This run uses the ASAP7 PDK with modified .lib files. The gates' delay, capacitance and power values were changed, so the results differ from those of the original ASAP7. The other PDK files (.lef, .gds, wire RC) are unchanged.

[src/rtl/gate_count_controller.sv]
// Gate-and-count controller: tick-driven clear/count/save/display sequencing with saturating event counter.
// Optional macro SIG_SYNC_EN inserts a two-flop synchroniser on sig ahead of edge detection.
module gate_count_controller #(
  parameter int CNT_W      = 16,
  parameter int GATE_TICKS = 1,
  parameter int DISP_TICKS = 1
) (
  input  logic             clk,
  input  logic             reset,
  input  logic             in,
  input  logic             sig,
  input  logic             single,
  input  logic             start,
  output logic             clr,
  output logic             count,
  output logic             save,
  output logic             disp,
  output logic             busy,
  output logic             valid,
  output logic [CNT_W-1:0] result,
  output logic             ovf
);
  localparam int MAX_TICKS = (GATE_TICKS > DISP_TICKS) ? GATE_TICKS : DISP_TICKS;
  localparam int TW        = $clog2(MAX_TICKS + 1);
  localparam logic [TW-1:0] GATE_LAST = TW'(GATE_TICKS - 1);
  localparam logic [TW-1:0] DISP_LAST = TW'(DISP_TICKS - 1);

  localparam logic [2:0] S_IDLE  = 3'd0;
  localparam logic [2:0] S_CLR   = 3'd1;
  localparam logic [2:0] S_WAIT  = 3'd2;
  localparam logic [2:0] S_COUNT = 3'd3;
  localparam logic [2:0] S_SAVE  = 3'd4;
  localparam logic [2:0] S_DISP  = 3'd5;

  logic [2:0]       state, state_d;
  logic [TW-1:0]    tick_cnt;
  logic [CNT_W-1:0] cnt;
  logic             cnt_ovf;
  logic             in_q, sig_s, sig_q;
  logic             tick, sig_edge;

`ifdef SIG_SYNC_EN
  logic sig_m1, sig_m2;
  always_ff @(posedge clk or negedge reset) begin
    if (!reset) begin
      sig_m1 <= 1'b0;
      sig_m2 <= 1'b0;
    end else begin
      sig_m1 <= sig;
      sig_m2 <= sig_m1;
    end
  end
  assign sig_s = sig_m2;
`else
  assign sig_s = sig;
`endif

  always_ff @(posedge clk or negedge reset) begin
    if (!reset) begin
      in_q  <= 1'b0;
      sig_q <= 1'b0;
    end else begin
      in_q  <= in;
      sig_q <= sig_s;
    end
  end

  assign tick     = in & ~in_q;
  assign sig_edge = sig_s & ~sig_q;

  always_comb begin
    state_d = state;
    case (state)
      S_IDLE:  if (!single || start) state_d = S_CLR;
      S_CLR:   state_d = S_WAIT;
      S_WAIT:  if (tick) state_d = S_COUNT;
      S_COUNT: if (tick && tick_cnt == GATE_LAST) state_d = S_SAVE;
      S_SAVE:  state_d = S_DISP;
      S_DISP:  if (tick && tick_cnt == DISP_LAST) state_d = single ? S_IDLE : S_CLR;
      default: state_d = S_IDLE;
    endcase
  end

  // WAIT and SAVE both precede a tick-counted phase, so the counter is parked at zero there.
  always_ff @(posedge clk or negedge reset) begin
    if (!reset) begin
      state    <= S_IDLE;
      tick_cnt <= '0;
    end else begin
      state <= state_d;
      case (state)
        S_WAIT, S_SAVE:  tick_cnt <= '0;
        S_COUNT, S_DISP: if (tick) tick_cnt <= tick_cnt + TW'(1);
        default:         ;
      endcase
    end
  end

  // An edge arriving while the counter is already all-ones is lost and marks the gate as overflowed.
  always_ff @(posedge clk or negedge reset) begin
    if (!reset) begin
      cnt     <= '0;
      cnt_ovf <= 1'b0;
    end else if (state == S_CLR) begin
      cnt     <= '0;
      cnt_ovf <= 1'b0;
    end else if (state == S_COUNT && sig_edge) begin
      if (&cnt) cnt_ovf <= 1'b1;
      else      cnt     <= cnt + CNT_W'(1);
    end
  end

  always_ff @(posedge clk or negedge reset) begin
    if (!reset) begin
      result <= '0;
      ovf    <= 1'b0;
      valid  <= 1'b0;
    end else begin
      valid <= (state == S_SAVE);
      if (state == S_SAVE) begin
        result <= cnt;
        ovf    <= cnt_ovf;
      end
    end
  end

  assign clr   = (state == S_CLR);
  assign count = (state == S_COUNT);
  assign save  = (state == S_SAVE);
  assign disp  = (state == S_DISP);
  assign busy  = (state != S_IDLE);

endmodule

[config.mk]
export PLATFORM = asap7
export DESIGN_NAME = gate_count_controller
export DESIGN_NICKNAME = d
export VERILOG_FILES = /design/src/rtl/gate_count_controller.sv
export SDC_FILE = /design/constraint.sdc
export NUM_CORES = 1
export LEC_CHECK = 0
export BUFFER_PORTS_ARGS = -buffer_cell BUFx2_ASAP7_75t_R
export CAP_MARGIN = 20
export CORE_MARGIN = 2.5
export CORE_UTILIZATION = 50
export CORNER = TC
export DETAILED_ROUTE_END_ITERATION = 12
export GPL_ROUTABILITY_DRIVEN = 1
export PLACE_DENSITY = 0.72
export SLEW_MARGIN = 20
export SYNTH_ARGS = -nofsm -noshare
export SYNTH_HDL_FRONTEND = slang
export SYNTH_SLANG_ARGS = --single-unit
export TC_NLDM_LIB_FILES = /design/modified/asap7sc7p5t_AO_RVT_TT_nldm_211120.lib /design/modified/asap7sc7p5t_INVBUF_RVT_TT_nldm_220122.lib /design/modified/asap7sc7p5t_OA_RVT_TT_nldm_211120.lib /design/modified/asap7sc7p5t_SIMPLE_RVT_TT_nldm_211120.lib /design/modified/asap7sc7p5t_SEQ_RVT_TT_nldm_220123.lib
export TNS_END_PERCENT = 100
[constraint.sdc]
# times in ps, capacitances in fF
create_clock -name clk -period 225 [get_ports clk]
set_input_delay 11.25 -clock clk [delete_from_list [all_inputs] [get_ports clk]]
set_output_delay 11.25 -clock clk [all_outputs]
set_load 2 [all_outputs]
[asap7_excerpts/config.mk]
# Some lines of asap7/config.mk
# The design's config.mk overrides what is set with ?=.
export DONT_USE_CELLS          = *x1p*_ASAP7* *xp*_ASAP7*
export DONT_USE_CELLS          += SDF* ICG*
export IO_PLACER_H             ?= M4
export IO_PLACER_V             ?= M5
export MIN_ROUTING_LAYER       ?= M2
export MIN_CLK_ROUTING_LAYER   ?= M4
export MAX_ROUTING_LAYER       ?= M7
[asap7_excerpts/tech.lef]
# Some lines of asap7/lef/asap7_tech_1x_201209.lef
LAYER M1
  TYPE ROUTING ;
  DIRECTION VERTICAL ;
  PITCH 0.036 ;
  WIDTH 0.018 ;
END M1
LAYER M2
  TYPE ROUTING ;
  DIRECTION HORIZONTAL ;
  WIDTH 0.018 ;
  PITCH 0.045 0.036 ;
END M2
LAYER M3
  TYPE ROUTING ;
  DIRECTION VERTICAL ;
  PITCH 0.036 ;
  WIDTH 0.018 ;
END M3
LAYER M4
  TYPE ROUTING ;
  DIRECTION HORIZONTAL ;
  PITCH 0.048 ;
  WIDTH 0.024 ;
END M4
LAYER M5
  TYPE ROUTING ;
  DIRECTION VERTICAL ;
  PITCH 0.048 ;
  WIDTH 0.024 ;
END M5
LAYER M6
  TYPE ROUTING ;
  DIRECTION HORIZONTAL ;
  PITCH 0.064 ;
  WIDTH 0.032 ;
END M6
LAYER M7
  TYPE ROUTING ;
  DIRECTION VERTICAL ;
  PITCH 0.064 ;
  WIDTH 0.032 ;
  TYPE ROUTING ;
  DIRECTION VERTICAL ;
END M7
# Some lines of asap7/lef/asap7sc7p5t_28_R_1x_220121a.lef
SITE asap7sc7p5t
  CLASS CORE ;
  SIZE 0.054 BY 0.270 ;
END asap7sc7p5t
[asap7_excerpts/setRC.tcl]
# Some lines of asap7/setRC.tcl
# kohm/um and fF/um, for estimates until the routed wires are extracted.
set_layer_rc -layer M2 -resistance 4.62311E-02 -capacitance 1.84542E-01
set_layer_rc -layer M3 -resistance 3.63251E-02 -capacitance 1.53955E-01
set_layer_rc -layer M4 -resistance 2.03083E-02 -capacitance 1.89434E-01
set_layer_rc -layer M5 -resistance 1.93005E-02 -capacitance 1.71593E-01
set_layer_rc -layer M6 -resistance 1.18619E-02 -capacitance 1.76146E-01
set_layer_rc -layer M7 -resistance 1.25311E-02 -capacitance 1.47030E-01
set_wire_rc -signal -resistance 3.23151E-02 -capacitance 1.73323E-01
set_wire_rc -clock -resistance 5.13971E-02 -capacitance 1.44549E-01
[asap7_excerpts/modified/cells.lib]
/* Modified .lib (not the original ASAP7 values) */
/* Excerpt of the modified library that the flow read. Cells: for some kinds of gate, the type with
   the most instances after synthesis (run 1). It also covers part of the worst setup path after
   layout (run 1). Some of that path's arcs have their delay table, with only the index points near
   the path's slews and loads. Further tables are examples, with their first few index points only.
   Units and nominal conditions, the same in each file, are given once. Everything else is left out.
   */
/* /design/modified/asap7sc7p5t_AO_RVT_TT_nldm_211120.lib (modified) */
library (asap7sc7p5t_AO_RVT_TT_nldm_211120) {
  delay_model : table_lookup;
  capacitive_load_unit (1,ff);
  leakage_power_unit : "1pW";
  time_unit : "1ps";
  voltage_unit : "1V";
  input_threshold_pct_fall : 50;
  input_threshold_pct_rise : 50;
  nom_voltage : 0.7;
  output_threshold_pct_fall : 50;
  output_threshold_pct_rise : 50;
  slew_lower_threshold_pct_fall : 10;
  slew_lower_threshold_pct_rise : 10;
  slew_upper_threshold_pct_fall : 90;
  slew_upper_threshold_pct_rise : 90;
  lu_table_template (delay_template_7x7_x1) {
    variable_1 : input_net_transition;
    variable_2 : total_output_net_capacitance;
  }
  cell (AO21x1_ASAP7_75t_R) {
    area : 0.08748;
    leakage_power () {
      value : 77.6531;
    }
    pin (Y) {
      direction : output;
      function : "(A1 * A2) + (B)";
      timing () {
        related_pin : "A1";
        timing_sense : positive_unate;
        timing_type : combinational;
        cell_rise (delay_template_7x7_x1) {
          index_1 ("5, 10");
          index_2 ("0.72, 1.44");
          values ( \
            "9.92881, 11.8776", \
            "10.5886, 12.5364" \
          );
        }
      }
    }
    pin (A1) {
      direction : input;
      capacitance : 0.567145;
    }
    pin (A2) {
      direction : input;
      capacitance : 0.58142;
    }
    pin (B) {
      direction : input;
      capacitance : 0.582152;
    }
  }
}
/* /design/modified/asap7sc7p5t_INVBUF_RVT_TT_nldm_220122.lib (modified) */
library (asap7sc7p5t_INVBUF_RVT_TT_nldm_211120) {
  lu_table_template (delay_template_7x7_x1) {
    variable_1 : input_net_transition;
    variable_2 : total_output_net_capacitance;
  }
  cell (BUFx2_ASAP7_75t_R) {
    area : 0.0729;
    pin (Y) {
      direction : output;
      function : "A";
      timing () {
        related_pin : "A";
        timing_sense : positive_unate;
        timing_type : combinational;
        cell_fall (delay_template_7x7_x1) {
          index_1 ("40, 80");
          index_2 ("1.44, 2.88");
          values ( \
            "28.455, 31.4163", \
            "36.8016, 39.992" \
          );
        }
      }
    }
    pin (A) {
      direction : input;
      capacitance : 0.662506;
    }
  }
  cell (BUFx3_ASAP7_75t_R) {
    area : 0.08748;
    leakage_power () {
      value : 157.57;
    }
    pin (Y) {
      direction : output;
      function : "A";
    }
    pin (A) {
      direction : input;
      capacitance : 0.780692;
    }
  }
  cell (INVx1_ASAP7_75t_R) {
    area : 0.04374;
    leakage_power () {
      value : 25.0678;
    }
    pin (Y) {
      direction : output;
      function : "!A";
      timing () {
        related_pin : "A";
        timing_sense : negative_unate;
        timing_type : combinational;
        cell_rise (delay_template_7x7_x1) {
          index_1 ("5, 10, 20");
          index_2 ("0.72, 1.44");
          values ( \
            "4.14429, 5.90475", \
            "5.21962, 6.96954", \
            "6.95592, 9.16116" \
          );
        }
      }
    }
    pin (A) {
      direction : input;
      capacitance : 0.588932;
    }
  }
}
/* /design/modified/asap7sc7p5t_OA_RVT_TT_nldm_211120.lib (modified) */
library (asap7sc7p5t_OA_RVT_TT_nldm_211120) {
  lu_table_template (delay_template_7x7_x1) {
    variable_1 : input_net_transition;
    variable_2 : total_output_net_capacitance;
  }
  power_lut_template (power_template_7x7_x1) {
    variable_1 : input_transition_time;
    variable_2 : total_output_net_capacitance;
  }
  cell (OA21x2_ASAP7_75t_R) {
    area : 0.10206;
    leakage_power () {
      value : 110.25;
    }
    pin (Y) {
      direction : output;
      function : "(A1 * B) + (A2 * B)";
      timing () {
        related_pin : "A1";
        timing_sense : positive_unate;
        timing_type : combinational;
        cell_rise (delay_template_7x7_x1) {
          index_1 ("5, 10");
          index_2 ("1.44, 2.88, 5.76");
          values ( \
            "17.6693, 20.7587, 26.1207", \
            "18.9433, 22.0306, 27.386" \
          );
        }
      }
      internal_power () {
        related_pin : "B";
        when : "(!A1 * A2)";
        rise_power (power_template_7x7_x1) {
          index_1 ("5, 10");
          index_2 ("1.44, 2.88, 5.76");
          values ( \
            "0.281476, 0.295079, 0.308879", \
            "0.275476, 0.288668, 0.302821" \
          );
        }
      }
    }
    pin (A1) {
      direction : input;
      capacitance : 0.73773;
    }
    pin (A2) {
      direction : input;
      capacitance : 0.777905;
    }
    pin (B) {
      direction : input;
      capacitance : 0.76163;
    }
  }
}
/* /design/modified/asap7sc7p5t_SIMPLE_RVT_TT_nldm_211120.lib (modified) */
library (asap7sc7p5t_SIMPLE_RVT_TT_nldm_211120) {
  lu_table_template (delay_template_7x7_x1) {
    variable_1 : input_net_transition;
    variable_2 : total_output_net_capacitance;
  }
  power_lut_template (power_template_7x7_x1) {
    variable_1 : input_transition_time;
    variable_2 : total_output_net_capacitance;
  }
  cell (AND3x1_ASAP7_75t_R) {
    area : 0.08748;
    leakage_power () {
      value : 49.3724;
    }
    pin (Y) {
      direction : output;
      function : "(A * B * C)";
      timing () {
        related_pin : "A";
        timing_sense : positive_unate;
        timing_type : combinational;
        cell_rise (delay_template_7x7_x1) {
          index_1 ("5, 10, 20");
          index_2 ("0.72, 1.44");
          values ( \
            "16.4274, 19.2642", \
            "17.3993, 20.2715", \
            "19.5488, 22.3385" \
          );
        }
      }
    }
    pin (A) {
      direction : input;
      capacitance : 0.778477;
    }
    pin (B) {
      direction : input;
      capacitance : 0.72998;
    }
    pin (C) {
      direction : input;
      capacitance : 0.729023;
    }
  }
  cell (NAND2x1_ASAP7_75t_R) {
    area : 0.08748;
    leakage_power () {
      value : 76.6378;
    }
    pin (Y) {
      direction : output;
      function : "(!A) + (!B)";
      timing () {
        related_pin : "A";
        timing_sense : negative_unate;
        timing_type : combinational;
        cell_rise (delay_template_7x7_x1) {
          index_1 ("20, 40");
          index_2 ("1.44, 2.88, 5.76");
          values ( \
            "13.8783, 18.1952, 26.6826", \
            "18.737, 23.7874, 32.354" \
          );
        }
      }
    }
    pin (A) {
      direction : input;
      capacitance : 1.26743;
    }
    pin (B) {
      direction : input;
      capacitance : 1.26762;
    }
  }
  cell (NOR2x1_ASAP7_75t_R) {
    area : 0.08748;
    leakage_power () {
      value : 57.444;
    }
    pin (Y) {
      direction : output;
      function : "(!A * !B)";
    }
    pin (A) {
      direction : input;
      capacitance : 1.23167;
    }
    pin (B) {
      direction : input;
      capacitance : 1.25113;
    }
  }
  cell (NOR2x2_ASAP7_75t_R) {
    area : 0.1458;
    pin (Y) {
      direction : output;
      function : "(!A * !B)";
      timing () {
        related_pin : "B";
        timing_sense : negative_unate;
        timing_type : combinational;
        cell_fall (delay_template_7x7_x1) {
          index_1 ("40, 80, 160");
          index_2 ("5.76, 11.52, 23.04, 46.08");
          values ( \
            "19.4937, 27.0896, 40.9154, 68.5559", \
            "26.11, 36.1766, 51.7515, 79.5034", \
            "35.1455, 48.9847, 69.712, 100.719" \
          );
        }
      }
    }
    pin (A) {
      direction : input;
      capacitance : 2.37487;
    }
    pin (B) {
      direction : input;
      capacitance : 2.52252;
    }
  }
  cell (OR3x1_ASAP7_75t_R) {
    area : 0.08748;
    leakage_power () {
      value : 49.3933;
    }
    pin (Y) {
      direction : output;
      function : "(A) + (B) + (C)";
      timing () {
        related_pin : "A";
        timing_sense : positive_unate;
        timing_type : combinational;
        cell_rise (delay_template_7x7_x1) {
          index_1 ("5, 10, 20");
          index_2 ("0.72, 1.44, 2.88");
          values ( \
            "6.5193, 8.01885, 10.8685", \
            "7.3404, 8.8371, 11.6913", \
            "8.74915, 10.2495, 13.1068" \
          );
        }
      }
      internal_power () {
        related_pin : "C";
        rise_power (power_template_7x7_x1) {
          index_1 ("5, 10, 20");
          index_2 ("0.72, 1.44, 2.88");
          values ( \
            "0.188367, 0.196248, 0.203048", \
            "0.181422, 0.189156, 0.19719", \
            "0.174193, 0.180241, 0.18685" \
          );
        }
      }
    }
    pin (A) {
      direction : input;
      capacitance : 0.585594;
    }
    pin (B) {
      direction : input;
      capacitance : 0.547531;
    }
    pin (C) {
      direction : input;
      capacitance : 0.547815;
    }
  }
  cell (TIEHIx1_ASAP7_75t_R) {
    area : 0.04374;
    leakage_power () {
      value : 0.482258;
    }
    pin (H) {
      direction : output;
      function : "1";
    }
  }
  cell (XNOR2x2_ASAP7_75t_R) {
    area : 0.16038;
    leakage_power () {
      value : 130.095;
    }
    pin (Y) {
      direction : output;
      function : "(A * B) + (!A * !B)";
      timing () {
        related_pin : "A";
        timing_sense : positive_unate;
        timing_type : combinational;
        when : "B";
        cell_rise (delay_template_7x7_x1) {
          index_1 ("5, 10");
          index_2 ("1.44, 2.88");
          values ( \
            "13.8533, 16.1913", \
            "14.5838, 16.9214" \
          );
        }
      }
    }
    pin (A) {
      direction : input;
      capacitance : 1.38117;
    }
    pin (B) {
      direction : input;
      capacitance : 1.33529;
    }
  }
}
/* /design/modified/asap7sc7p5t_SEQ_RVT_TT_nldm_220123.lib (modified) */
library (asap7sc7p5t_SEQ_RVT_TT_nldm_220123) {
  lu_table_template (delay_template_7x7) {
    variable_1 : input_net_transition;
    variable_2 : total_output_net_capacitance;
  }
  power_lut_template (passive_power_template_7x1) {
    variable_1 : input_transition_time;
  }
  cell (DFFASRHQNx1_ASAP7_75t_R) {
    area : 0.37908;
    leakage_power () {
      value : 207.76;
    }
    pin (QN) {
      direction : output;
      function : "IQN";
      timing () {
        related_pin : "CLK";
        timing_sense : non_unate;
        timing_type : rising_edge;
        cell_fall (delay_template_7x7) {
          index_1 ("20, 40");
          index_2 ("5.76, 11.52");
          values ( \
            "48.8705, 61.1946", \
            "52.1034, 64.4362" \
          );
        }
      }
    }
    pin (CLK) {
      direction : input;
      capacitance : 0.518447;
      internal_power () {
        when : "(!D * !RESETN * !SETN * !QN)";
        rise_power (passive_power_template_7x1) {
          index_1 ("5, 10, 20");
          values ( \
            "0.291045, 0.287878, 0.282559" \
          );
        }
      }
    }
    pin (D) {
      direction : input;
      capacitance : 0.62908;
    }
    pin (RESETN) {
      direction : input;
      capacitance : 0.828565;
    }
    pin (SETN) {
      direction : input;
      capacitance : 1.20898;
    }
    ff (IQN,IQNN) {
      clear : "!SETN";
      clocked_on : "CLK";
      next_state : "!D";
      preset : "!RESETN";
    }
  }
}
(results with the modified .lib)
# Yosys cells after proc, flatten, opt, wreduce, memory -nomap -nowiden
# Index checks and enable logic that the tools add are counted.
[totals] ff_bits=41 inputBits=6 output_inout_bits=23
[op_classes] addsub=2 n_eq_ne=11 muxes=14 n_bitwise=5 n_reduce_logical=16
[ops] cell="$mux 16" n=3
[ops] cell="$pmux 3 s6" n=1
[ops] cell="$add 16x1->16 const B" n=1
[ops] cell="$reduce_and 16->1" n=1
[ops] cell="$mux 3" n=4
[ops] cell="$ne 2x2->1 const B" n=4
[ops] cell="$eq 3x2->1 const B" n=2
[ops] cell="$eq 3x3->1 const B" n=2
[ops] cell="$reduce_and 2->1" n=3
[ops] cell="$reduce_bool 2->1" n=3
[ops] cell="$mux 1" n=5
[ops] cell="$ne 2x1->1 const B" n=2
[ops] cell="$reduce_and 4->1" n=1
[ops] cell="$reduce_or 2->1" n=2
[ops] cell="$eq 3x1->1 const B" n=1
[ops] cell="$logic_not 3->1" n=1
[ops] cell="$not 1->1" n=3
[ops] cell="$reduce_bool 3->1" n=1
[ops] cell="$and 1x1->1" n=2
[ops] cell="$logic_and 1x1->1" n=2
[ops] cell="$pmux 1 s2" n=1
[ops] cell="$add 1x1->1 const B" n=1
[ops] cell="$logic_not 1->1" n=1
[ops] cell="$logic_or 1x1->1" n=1

# Logic depth before layout (Yosys ltp)
# Gate-level depths: netlist (run 1).
[logic_depth] depth_word=5 ltp_mapped=7 mapped_depth_nobuf=6

# Worst setup path before layout (run 1)
# Ideal clock, no wire load.
[synth_timing] path_type="reg-to-reg" from="register cnt[3]" to="register cnt[6]" t_arrival_ps=189.2 required_ps=214.3 setup_slack_ps=25.0 stages_incl_launch_ff=8 synth_period_minus_slack_ps=200.0 path_cell_list="DFFASRHQNx1 > OR5x1 > OR2x2 > BUFx6f > OAI21x1 > BUFx6f > OAI21x1 > NAND2x2"
[synth_via] elab_chain_cells=4 word_cells_on_any_way=7 classes_between="add/sub (1); eq/ne (1); mux (3); reduce/logical (2)"
[synth_lines] element="start, declared" line_no="37" text="logic [CNT_W-1:0] cnt;"
[synth_lines] element="start signal, assigned" line_no="109" text="else cnt <= cnt + CNT_W'(1);"
[synth_lines] element="$add 16x1->16" line_no="109"
[synth_lines] element="$mux 16" line_no="108" text="if (&cnt) cnt_ovf <= 1'b1;"
[synth_lines] element="$mux 16" line_no="107" text="end else if (state == S_COUNT && sig_edge) begin"
[synth_lines] element="$mux 16" line_no="104" text="end else if (state == S_CLR) begin"
# Parallel ways exist; a longest one is shown, timed or not. The select of a mux whose other input is x is not followed.
# A chain may end at the register's enable or synchronous reset.

# Worst setup path after layout (run 1)
[layout_timing] from="register state[0]" to="output save"
[layout_via] elab_chain_cells=1
[layout_lines] element="start, declared" line_no="35" text="logic [2:0] state, state_d;"
[layout_lines] element="start signal, assigned" line_no="90" text="state <= state_d;"
[layout_lines] element="$eq 3x3->1" line_no="129" text="assign save = (state == S_SAVE);"
[layout_lines] element="end, declared" line_no="16" text="output logic save,"
# No other way between the ends.

# Cells and area after synthesis (run 1), for the excerpt's cell types
[synth_cells_by_type] cell="DFFASRHQNx1" n=41 area_um2=15.542
[synth_cells_by_type] cell="INVx1" n=33 area_um2=1.443
[synth_cells_by_type] cell="OA21x2" n=22 area_um2=2.245
[synth_cells_by_type] cell="OR3x1" n=17 area_um2=1.487
[synth_cells_by_type] cell="NAND2x1" n=15 area_um2=1.312
[synth_cells_by_type] cell="AO21x1" n=12 area_um2=1.050
[synth_cells_by_type] cell="AND3x1" n=7 area_um2=0.612
[synth_cells_by_type] cell="BUFx3" n=4 area_um2=0.350
[synth_cells_by_type] cell="NOR2x1" n=4 area_um2=0.350
[synth_cells_by_type] cell="BUFx2" n=3 area_um2=0.219
[synth_cells_by_type] cell="XNOR2x2" n=1 area_um2=0.160
[synth_cells_by_type] cell="NOR2x2" n=1 area_um2=0.146
[synth_cells_by_type] cell="TIEHIx1" n=1 area_um2=0.044
[synth_cells_by_type] cell="other types (19)" n=50 area_um2=5.890
[synth_cells_by_type] cell="total" n=211 area_um2=30.851

# Worst setup path after layout (run 1), arc by arc
# Loads are pin plus wire capacitance. Wire resistance can move a delay away from a plain table lookup.
[layout_path_start] path_type="reg-to-output" launch_clk_at_ps=53.7
[layout_arcs] cell="DFFASRHQNx1" arc="CLK -> QN" edge_in_out="rise -> fall" input_wire_delay_ps=0.0 in_slew_ps=38.0 fanout=7 output_load_fF=5.85 arc_delay_ps=51.8 t_out_ps=105.5
[layout_arcs] cell="NAND2x1" arc="A -> Y" edge_in_out="fall -> rise" input_wire_delay_ps=0.4 in_slew_ps=33.4 fanout=3 output_load_fF=5.24 arc_delay_ps=28.7 t_out_ps=134.7
[layout_arcs] cell="NOR2x2" arc="B -> Y" edge_in_out="rise -> fall" input_wire_delay_ps=0.3 in_slew_ps=41.6 fanout=14 output_load_fF=17.70 arc_delay_ps=33.3 t_out_ps=168.3
[layout_arcs] cell="BUFx2" arc="A -> Y" edge_in_out="fall -> fall" input_wire_delay_ps=2.2 in_slew_ps=53.6 fanout=1 output_load_fF=2.27 arc_delay_ps=32.9 t_out_ps=203.4
[layout_capture] t_arrival_ps=203.7 required_ps=213.8 setup_slack_ps=10.0

(results with the modified .lib)
==> run metrics, run 1 <==
worst hold slack=4.90 ps; WL M4=65 µm; layout cell share with drive strength beyond 1=30.4%; initial detailed-routing violation count=71; routed length on M2=223 µm; Synth Warn #=1; vias in the first global route=2,030; Max Root-Sink Buffers=2; die area=165 µm²; commonest non-fill, non-tap cell in the layout=BUFx2; cell family with most CP delay=simple AND/OR/NAND/NOR gates; largest net degree at the start of global routing=42; clock tree sinks=41; Remaining DRCs=0; vias=2,195; core footprint=58.8 µm²; Reg2Reg Setup Slack=24 ps; worst r2r src=state[2]$_DFFE_PN0P_; CP Capture Type=primary output; fin crit period=215 ps; Util after Layout=64.4%; routed wire length per instance=1.71 µm; Yosys cell types=32; Clock Pin Slew Worst Setup and Hold Paths=38 ps; max-slew violations=0; diodes inserted=0; fin crit share=95.5%; layout net count=304; Synth Instances=211; crit-path cells=NAND2x1, NOR2x2, BUFx2; GR Util All Layers=4.60%; post-CTS sizing=0; routability cong.=0.502; register area share after synthesis=50.4%; root buffer cell=BUFx2; Tot Pwr=1.01 mW; fillcell total=322; critical path class=reg -> out; Setup violations, final=0; placed cell areas=36.0 µm²; Routed Antenna Nets=0; TNS Setup=0 ps; Hold Crit Class=in -> async; Reg-to-Reg End=cnt[4]$_DFFE_PN0P_; number of synthesized register bits=41; drt first pass iters=4; WP data arrival=204 ps; synthesized area=30.9 µm²; Die Height=12.9 µm; area of the multi-input gates=13.0 µm²; max_cap viols=0; first-pass GRT wire length=1000 µm; Power Density=26,700 nW/µm²; Initial Util=52.5%; Critical Path RT=214 ps; Worst path slowest cell=DFFASRHQNx1; max incr delay on CP=52 ps; GRT overflow=0; CTS Buf Count=5; Post-Syn Area per Cell=0.146 µm²; RSZ-0062 raised after global routing=no; Worst-Margin Slew=196 ps; Max Fclk=4.65 GHz; Slew headroom=38.7%; Pleak=17.3 nW; port bufs=28; Layout area overhead=22.6%; Synth Flop Type=DFFASRHQNx1; wirelength, routed=606 µm; Avg Vias per Cell=6.18; CTS tree=done; final hold vios=0; detailed placement HPWL=426 µm; critical path startpoint category=flip-flop; worst vdd ir=0.00488 V; Die W=12.9 µm; Max Fanout on Critical Path=14; WL M3=298 µm; Design Area, Final=37.8 µm²; Worst Skew=5.39 ps; H-tree levels=2; outcome=complete, no violations; CP bufs+invs=1; FFs w/ async S/R, synth=100%; register area=15.5 µm²; cells on worst reg2reg path=7; Ports=29; most frequent cells in the layout=BUFx2 (43), DFFASRHQNx1 (41), TIEHIx1 (41); num rows=28; Clk Latency, worst-skew pair=54 ps
[where the power goes]
group / switching [mW] / total, mW / leakage, nW / internal [mW]
sequential: 0.0379 / 0.326 / 4.69 / 0.288
clock: 0.0766 / 0.141 / 0.509 / 0.0645
combinational: 0.248 / 0.542 / 12.1 / 0.294
total: 0.362 / 1.01 / 17.3 / 0.647
[per-layer routing]
| metal | GRT usage (%) | share of wire [%] | up-vias |
|---|---|---|---|
| M7 | 0 | 0 | - |
| M6 | 0 | 0 | 0 |
| M5 | 1.15 | 3.1 | 0 |
| M4 | 1.93 | 11 | 24 |
| M3 | 8.99 | 49 | 111 |
| M2 | 10.3 | 37 | 1210 |
| M1 | - | - | 850 |
[per-stage QoR]
stage / worst slack (ps) / cells
after floorplan: 25.0 / 251
after global placement: 41.0 / 332
after detailed placement: 37.5 / 332
after CTS: 9.04 / 355
after global routing: 0.943 / 355
final: 10.0 / 355
[layout make-up]
class                           instances  area share [%]
Timing Repair Buffer                   48            9.79
Clock inverter                          2           0.347
Multi-Input combinational cell        128            34.5
Inverter                               33            3.82
Sequential cell                        41            41.1
Tap cell                               56            4.32
Clock buffer                            6            1.43
Tie cell                               41            4.74
[synth_stat cells (all sizes together) (6+ instances only)]
cell	count	share of area, %
DFFASRHQN	41	50
BUF	9	2.8
AO21	13	3.7
OR3	17	4.8
OAI21	10	3.8
INV	33	4.7
OR4	8	2.7
OA21	22	7.3
AND3	8	2.3
AOI21	6	2.3
NAND2	16	4.7
[sequential cells by signal, summed over array words and instances, names as in the netlist]
name / flops
ovf: 1
cnt_ovf: 1
in_q: 1
tick_cnt: 1
cnt: 16
state: 3
valid: 1
sig_q: 1
result: 16
[kinds of logic (layout without fill, tap and decap cells)]
logic type                count (synthesis)  count (layout)  share of synthesized area, %
AOI/OAI and AO/OA                        58              58                          20.2
xor gates and xnor gates                  1               1                         0.520
buffers and inverters                    42              89                          7.47
DFF                                      41              41                          50.4
other                                     1              41                         0.142
and+or+nand+nor                          68              69                          21.3
[what timing repair did]
item / in CTS / in global routing
hold buffers: 10 / 0
endpoints found under the setup margin: 2 / 0
setup buffers: 4 / 0
hold endpoints to repair: 5 / 0
[how the worst max path moves through the flow]
stage / startpoint / endpoint / slack, ps / cells past startpoint
finish: state[0]$_DFFE_PN0P_ / save / 10 / 3
global route: state[0]$_DFFE_PN0P_ / save / 0.9 / 3
CTS: state[0]$_DFFE_PN0P_ / save / 9 / 3
detailed placement: state[0]$_DFFE_PN0P_ / cnt[4]$_DFFE_PN0P_ / 38 / 6
global placement: state[0]$_DFFE_PN0P_ / cnt[4]$_DFFE_PN0P_ / 41 / 6
floorplan: cnt[3]$_DFFE_PN0P_ / cnt[6]$_DFFE_PN0P_ / 25 / 7
Note: power is estimated with default switching activity, not from simulation.
==> inputs of run 2 (changes only) <==
--- a/config.mk
+++ b/config.mk
@@ -5,6 +5,7 @@
 export SDC_FILE = /design/constraint.sdc
 export NUM_CORES = 1
 export LEC_CHECK = 0
+export ABC_AREA = 1
 export BUFFER_PORTS_ARGS = -buffer_cell BUFx2_ASAP7_75t_R
 export CAP_MARGIN = 20
 export CORE_MARGIN = 2.5
@@ -12,7 +13,7 @@
 export CORNER = TC
 export DETAILED_ROUTE_END_ITERATION = 12
 export GPL_ROUTABILITY_DRIVEN = 1
-export PLACE_DENSITY = 0.72
+export PLACE_DENSITY = 0.71
 export SLEW_MARGIN = 20
 export SYNTH_ARGS = -nofsm -noshare
 export SYNTH_HDL_FRONTEND = slang
(results with the modified .lib)
==> run metrics, run 2 <==
fin crit share=94.7%; Synth Flop Type=DFFASRHQNx1; worst vdd ir=0.00835 V; WP data arrival=202 ps; Max Root-Sink Buffers=2; Remaining DRCs=0; diodes inserted=0; num rows=30; RSZ-0062 raised after global routing=no; CP Capture Type=primary output; Place WS=45.0 ps; top cells by area, synth=DFFASRHQNx1 (43%), AOI21x1 (15%), INVx1 (7.5%); Design Area, Final=43.0 µm²; synthesized area=36.5 µm²; Initial Util=53.2%; routed length on M2=264 µm; clock tree sinks=41; CTS tree=done; register area share after synthesis=42.6%; Avg Vias per Cell=5.78; vias=2,495; area leader, netlist=DFFASRHQNx1; initial detailed-routing violation count=96; Die Height=13.5 µm; layout net count=377; final worst setup slack=12.0 ps; placed cell areas=41.4 µm²; GR Util All Layers=4.61%; Routed Antenna Nets=0; Ports=29; Clock Pin Slew Worst Setup and Hold Paths=40 ps; routed wire length per instance=1.56 µm; Layout area overhead=17.6%; biggest regs=cnt (16), result (16), state (3); Synth Warn #=1; GRT overflow=0; number of synthesized register bits=41; WL M3=334 µm; top post-synthesis cells by count=INVx1 (63), AOI21x1 (48), DFFASRHQNx1 (41); Max Fanout on Critical Path=15; root buffer cell=BUFx2; top-count cell post-synth=INVx1; core footprint=68.7 µm²; CTS Buf Count=5; Reg-to-Reg End=cnt[15]$_DFFE_PN0P_; Tot Pwr=1.71 mW; final hold vios=0; Die W=13.5 µm; Slew headroom=41.7%; share of the synthesized area in the top cell type=42.6%; Worst-Margin Slew=186 ps; fin crit period=213 ps; critical path class=reg -> out; die area=183 µm²; outcome=complete, no violations; Pleak=17.6 nW; H-tree levels=2; Clk Latency, worst-skew pair=55 ps; cells on worst reg2reg path=6; Setup violations, final=0; Power Density=39,900 nW/µm²; Setup crit end=clr; routability cong.=0.536; Reg2Reg Setup Slack=34 ps; detailed placement HPWL=493 µm; Critical Path RT=214 ps; most frequent cells in the layout=INVx1 (61), AOI21x1 (48), BUFx2 (44); Synth Instances=292; first-pass GRT wire length=1110 µm; commonest non-fill, non-tap cell in the layout=INVx1; Max Fclk=4.69 GHz; drt first pass iters=2; Worst Skew=6.11 ps; setup repair bufs after CTS=0; largest net degree at the start of global routing=42; layout cell share with drive strength beyond 1=29.3%; Hold Crit Class=in -> async; worst setup path startpoint=state[1]$_DFFE_PN0P_; max-slew violations=0; wirelength, routed=674 µm; TNS Setup=0 ps; port bufs=28; worst r2r src=state[1]$_DFFE_PN0P_; Post-Syn Area per Cell=0.125 µm²; Yosys cell types=20; vias in the first global route=2,401; critical path startpoint category=flip-flop; max_cap viols=0; FFs w/ async S/R, synth=100%; WL M4=53 µm
==> run 2: where the power goes <==
group / switching, mW / internal [mW]
Clock: 0.0826 / 0.0722
Sequential: 0.0733 / 0.396
Combinational: 0.509 / 0.582
Total: 0.665 / 1.05
==> run 2: how the worst min path moves through the flow <==
stage,from,end,slack (ps)
floorplan,reset,cnt[0]$_DFFE_PN0P_,-0.8
global placement,sig,sig_q$_DFF_PN0_,22
detailed placement,sig,sig_q$_DFF_PN0_,22
CTS,single,state[0]$_DFFE_PN0P_,6
global route,single,state[0]$_DFFE_PN0P_,5
finish,reset,in_q$_DFF_PN0_,6
==> run 2: kinds of logic (layout without fill, tap and decap cells) <==
| kind of cell | count (synthesis) | count (layout) | synth area share, % |
|---|---|---|---|
| buffers and inverters | 76 | 116 | 10.8 |
| other | 1 | 41 | 0.120 |
| and+or+nand+nor | 98 | 98 | 23.7 |
| DFF | 41 | 41 | 42.6 |
| AOI/OAI and AO/OA | 76 | 76 | 22.8 |
==> run 2: per-layer routing <==
metal	part of all wire [%]	vias to the layer above	GRT usage, %
M1	-	1020	-
M4	7.9	24	1.55
M3	50	94	9.50
M7	0	-	0
M5	3.3	0	1.38
M2	39	1357	9.87
M6	0	0	0
==> run 2: timing repair <==
item	in CTS	in global routing
hold buffers	11	0
gates resized for setup	2	0
endpoints found under the hold margin	9	0
endpoints found under the setup margin	2	0
==> run 2: critical path, cell delays in order (launching register included) <==
cell	delay, ps
DFFASRHQNx1	49
INVx2	12
OR3x1	29
INVx2	25
BUFx2	29
==> run 2: metrics by stage <==
stage	instances	utilization, %	hold WS, ps
floorplan	332	-	-0.813
global placement	413	60.3	21.9
detailed placement	413	60.3	21.9
CTS	432	62.5	5.64
global route	432	62.5	4.79
finish	432	62.5	6.32
==> run 2: layout make-up <==
cell class,count,area (µm²)
clock buffers,6,0.569
flip-flops and latches,41,15.5
tie cells,41,1.79
clock inverters,2,0.175
repair buffers,42,3.16
multi-input cells,174,17.0
inverters,66,2.96
well taps,60,1.75
fillers,403,25.7
==> inputs of run 3 (changes only) <==
--- a/config.mk
+++ b/config.mk
@@ -11,6 +11,7 @@
 export CORE_MARGIN = 2.5
 export CORE_UTILIZATION = 50
 export CORNER = TC
+export CTS_BUF_LIST = BUFx16f_ASAP7_75t_R
 export DETAILED_ROUTE_END_ITERATION = 12
 export GPL_ROUTABILITY_DRIVEN = 1
 export PLACE_DENSITY = 0.71
(results with the modified .lib)
==> run metrics, run 3 (synthesized netlist as in run 2, its figures left out) <==
wirelength, routed=678 µm; biggest regs=cnt (16), result (16), state (3); Hold Crit Class=in -> reg; Ports=29; WP data arrival=207 ps; Avg Vias per Cell=5.89; critical path startpoint category=flip-flop; first-pass GRT wire length=1110 µm; WL M3=342 µm; layout cell share with drive strength beyond 1=27.4%; vias=2,502; Layout area overhead=19.2%; Min-Delay Path Depth=5; Max Root-Sink Buffers=2; Reg-to-Reg End=cnt[15]$_DFFE_PN0P_; Initial Util=53.2%; Slew headroom=42.0%; Clk Latency, worst-skew pair=41 ps; top sig layer=M5; Routed Antenna Nets=0; placed cell areas=41.4 µm²; cells on worst reg2reg path=6; outcome=complete, no violations; routed length on M2=263 µm; GRT overflow=0; most frequent cells in the layout=INVx1 (63), AOI21x1 (48), DFFASRHQNx1 (41), TIEHIx1 (41), BUFx2 (32); final hold vios=0; worst vdd ir=0.0147 V; clock tree sinks=41; detailed placement HPWL=493 µm; diodes inserted=0; worst r2r src=state[1]$_DFFE_PN0P_; layout net count=370; Clock Pin Slew Worst Setup and Hold Paths=12 ps; CTS tree=done; CTS Buf Count=5; routability cong.=0.536; routed wire length per instance=1.60 µm; Max Fanout on Critical Path=15; Critical Path RT=214 ps; vias in the first global route=2,357; Worst Skew=3.22 ps; Setup violations, final=0; WL M4=49 µm; max-slew violations=0; max_cap viols=0; commonest non-fill, non-tap cell in the layout=INVx1; Worst-Margin Slew=186 ps; Place WS=45.0 ps; CP Capture Type=primary output; hold path startpoint=start; H-tree levels=2; fin crit share=97.1%; Power Density=43,900 nW/µm²; final worst setup slack=6.59 ps; initial detailed-routing violation count=74; port bufs=28; Die W=13.5 µm; die area=183 µm²; Min-Delay Endpoint=state[0]$_DFFE_PN0P_; critical path class=reg -> out; Die Height=13.5 µm; fin crit period=218 ps; TNS Setup=0 ps; Remaining DRCs=0; Pleak=18.6 nW; RSZ-0062 raised after global routing=no; core footprint=68.7 µm²; Design Area, Final=43.5 µm²; GR Util All Layers=4.63%; Max Fclk=4.58 GHz; setup repair bufs after CTS=0; Reg2Reg Setup Slack=39 ps; drt first pass iters=2; num rows=30; root buffer cell=BUFx16f; largest net degree at the start of global routing=42
-- run 3: metrics by stage --
step	hold WS, ps	utilization (%)	cells	power (mW)
floorplan	-0.813	-	332	1.40
global placement	21.9	60.3	413	1.55
detailed placement	21.9	60.3	413	1.56
CTS	3.85	63.4	425	1.92
global route	5.19	63.4	425	1.98
finish	3.67	63.4	425	1.91
-- run 3: power breakdown --
part	internal, mW	total (mW)	switching, mW
registers	0.401	0.475	0.0734
clock network	0.256	0.360	0.103
logic	0.571	1.08	0.507
total	1.23	1.91	0.684
-- run 3: worst max path at each step --
stage	start	to	slack, ps	cells past startpoint
2_1_floorplan	cnt[0]$_DFFE_PN0P_	cnt[10]$_DFFE_PN0P_	45	9
3_3_place_gp	state[1]$_DFFE_PN0P_	cnt[10]$_DFFE_PN0P_	50	6
3_5_place_dp	state[1]$_DFFE_PN0P_	cnt[15]$_DFFE_PN0P_	45	6
4_1_cts	state[1]$_DFFE_PN0P_	clr	6	4
5_1_grt	state[1]$_DFFE_PN0P_	clr	1	4
6_report	state[1]$_DFFE_PN0P_	clr	7	4
-- run 3: layout make-up --
| cell class | instances | area (µm²) |
|---|---|---|
| multi-input combinational | 174 | 17.0 |
| tap | 60 | 1.75 |
| inverter | 66 | 2.93 |
| timing repair buffer | 35 | 2.65 |
| sequential | 41 | 15.5 |
| clock buffer | 5 | 1.60 |
| clock inverter | 3 | 0.248 |
| tie | 41 | 1.79 |
| fill | 399 | 25.2 |
-- run 3: timing repair --
action / 4_1_cts / 5_1_grt
gates resized for setup: 0 / 0
hold buffers: 4 / 0
hold endpoints to repair: 2 / 0
-- run 3: per-layer routing --
layer | vias up | track usage, %
M3 | 110 | 9.47
M5 | 0 | 1.49
M7 | - | 0
M2 | 1358 | 10.0
M4 | 28 | 1.42
M6 | 0 | 0
M1 | 1006 | -
-- run 3: critical path, stage by stage (launching register included) --
cell,delay (ps)
DFFASRHQNx1,44
INVx2,12
OR3x1,28
INVx1,43
BUFx2,36
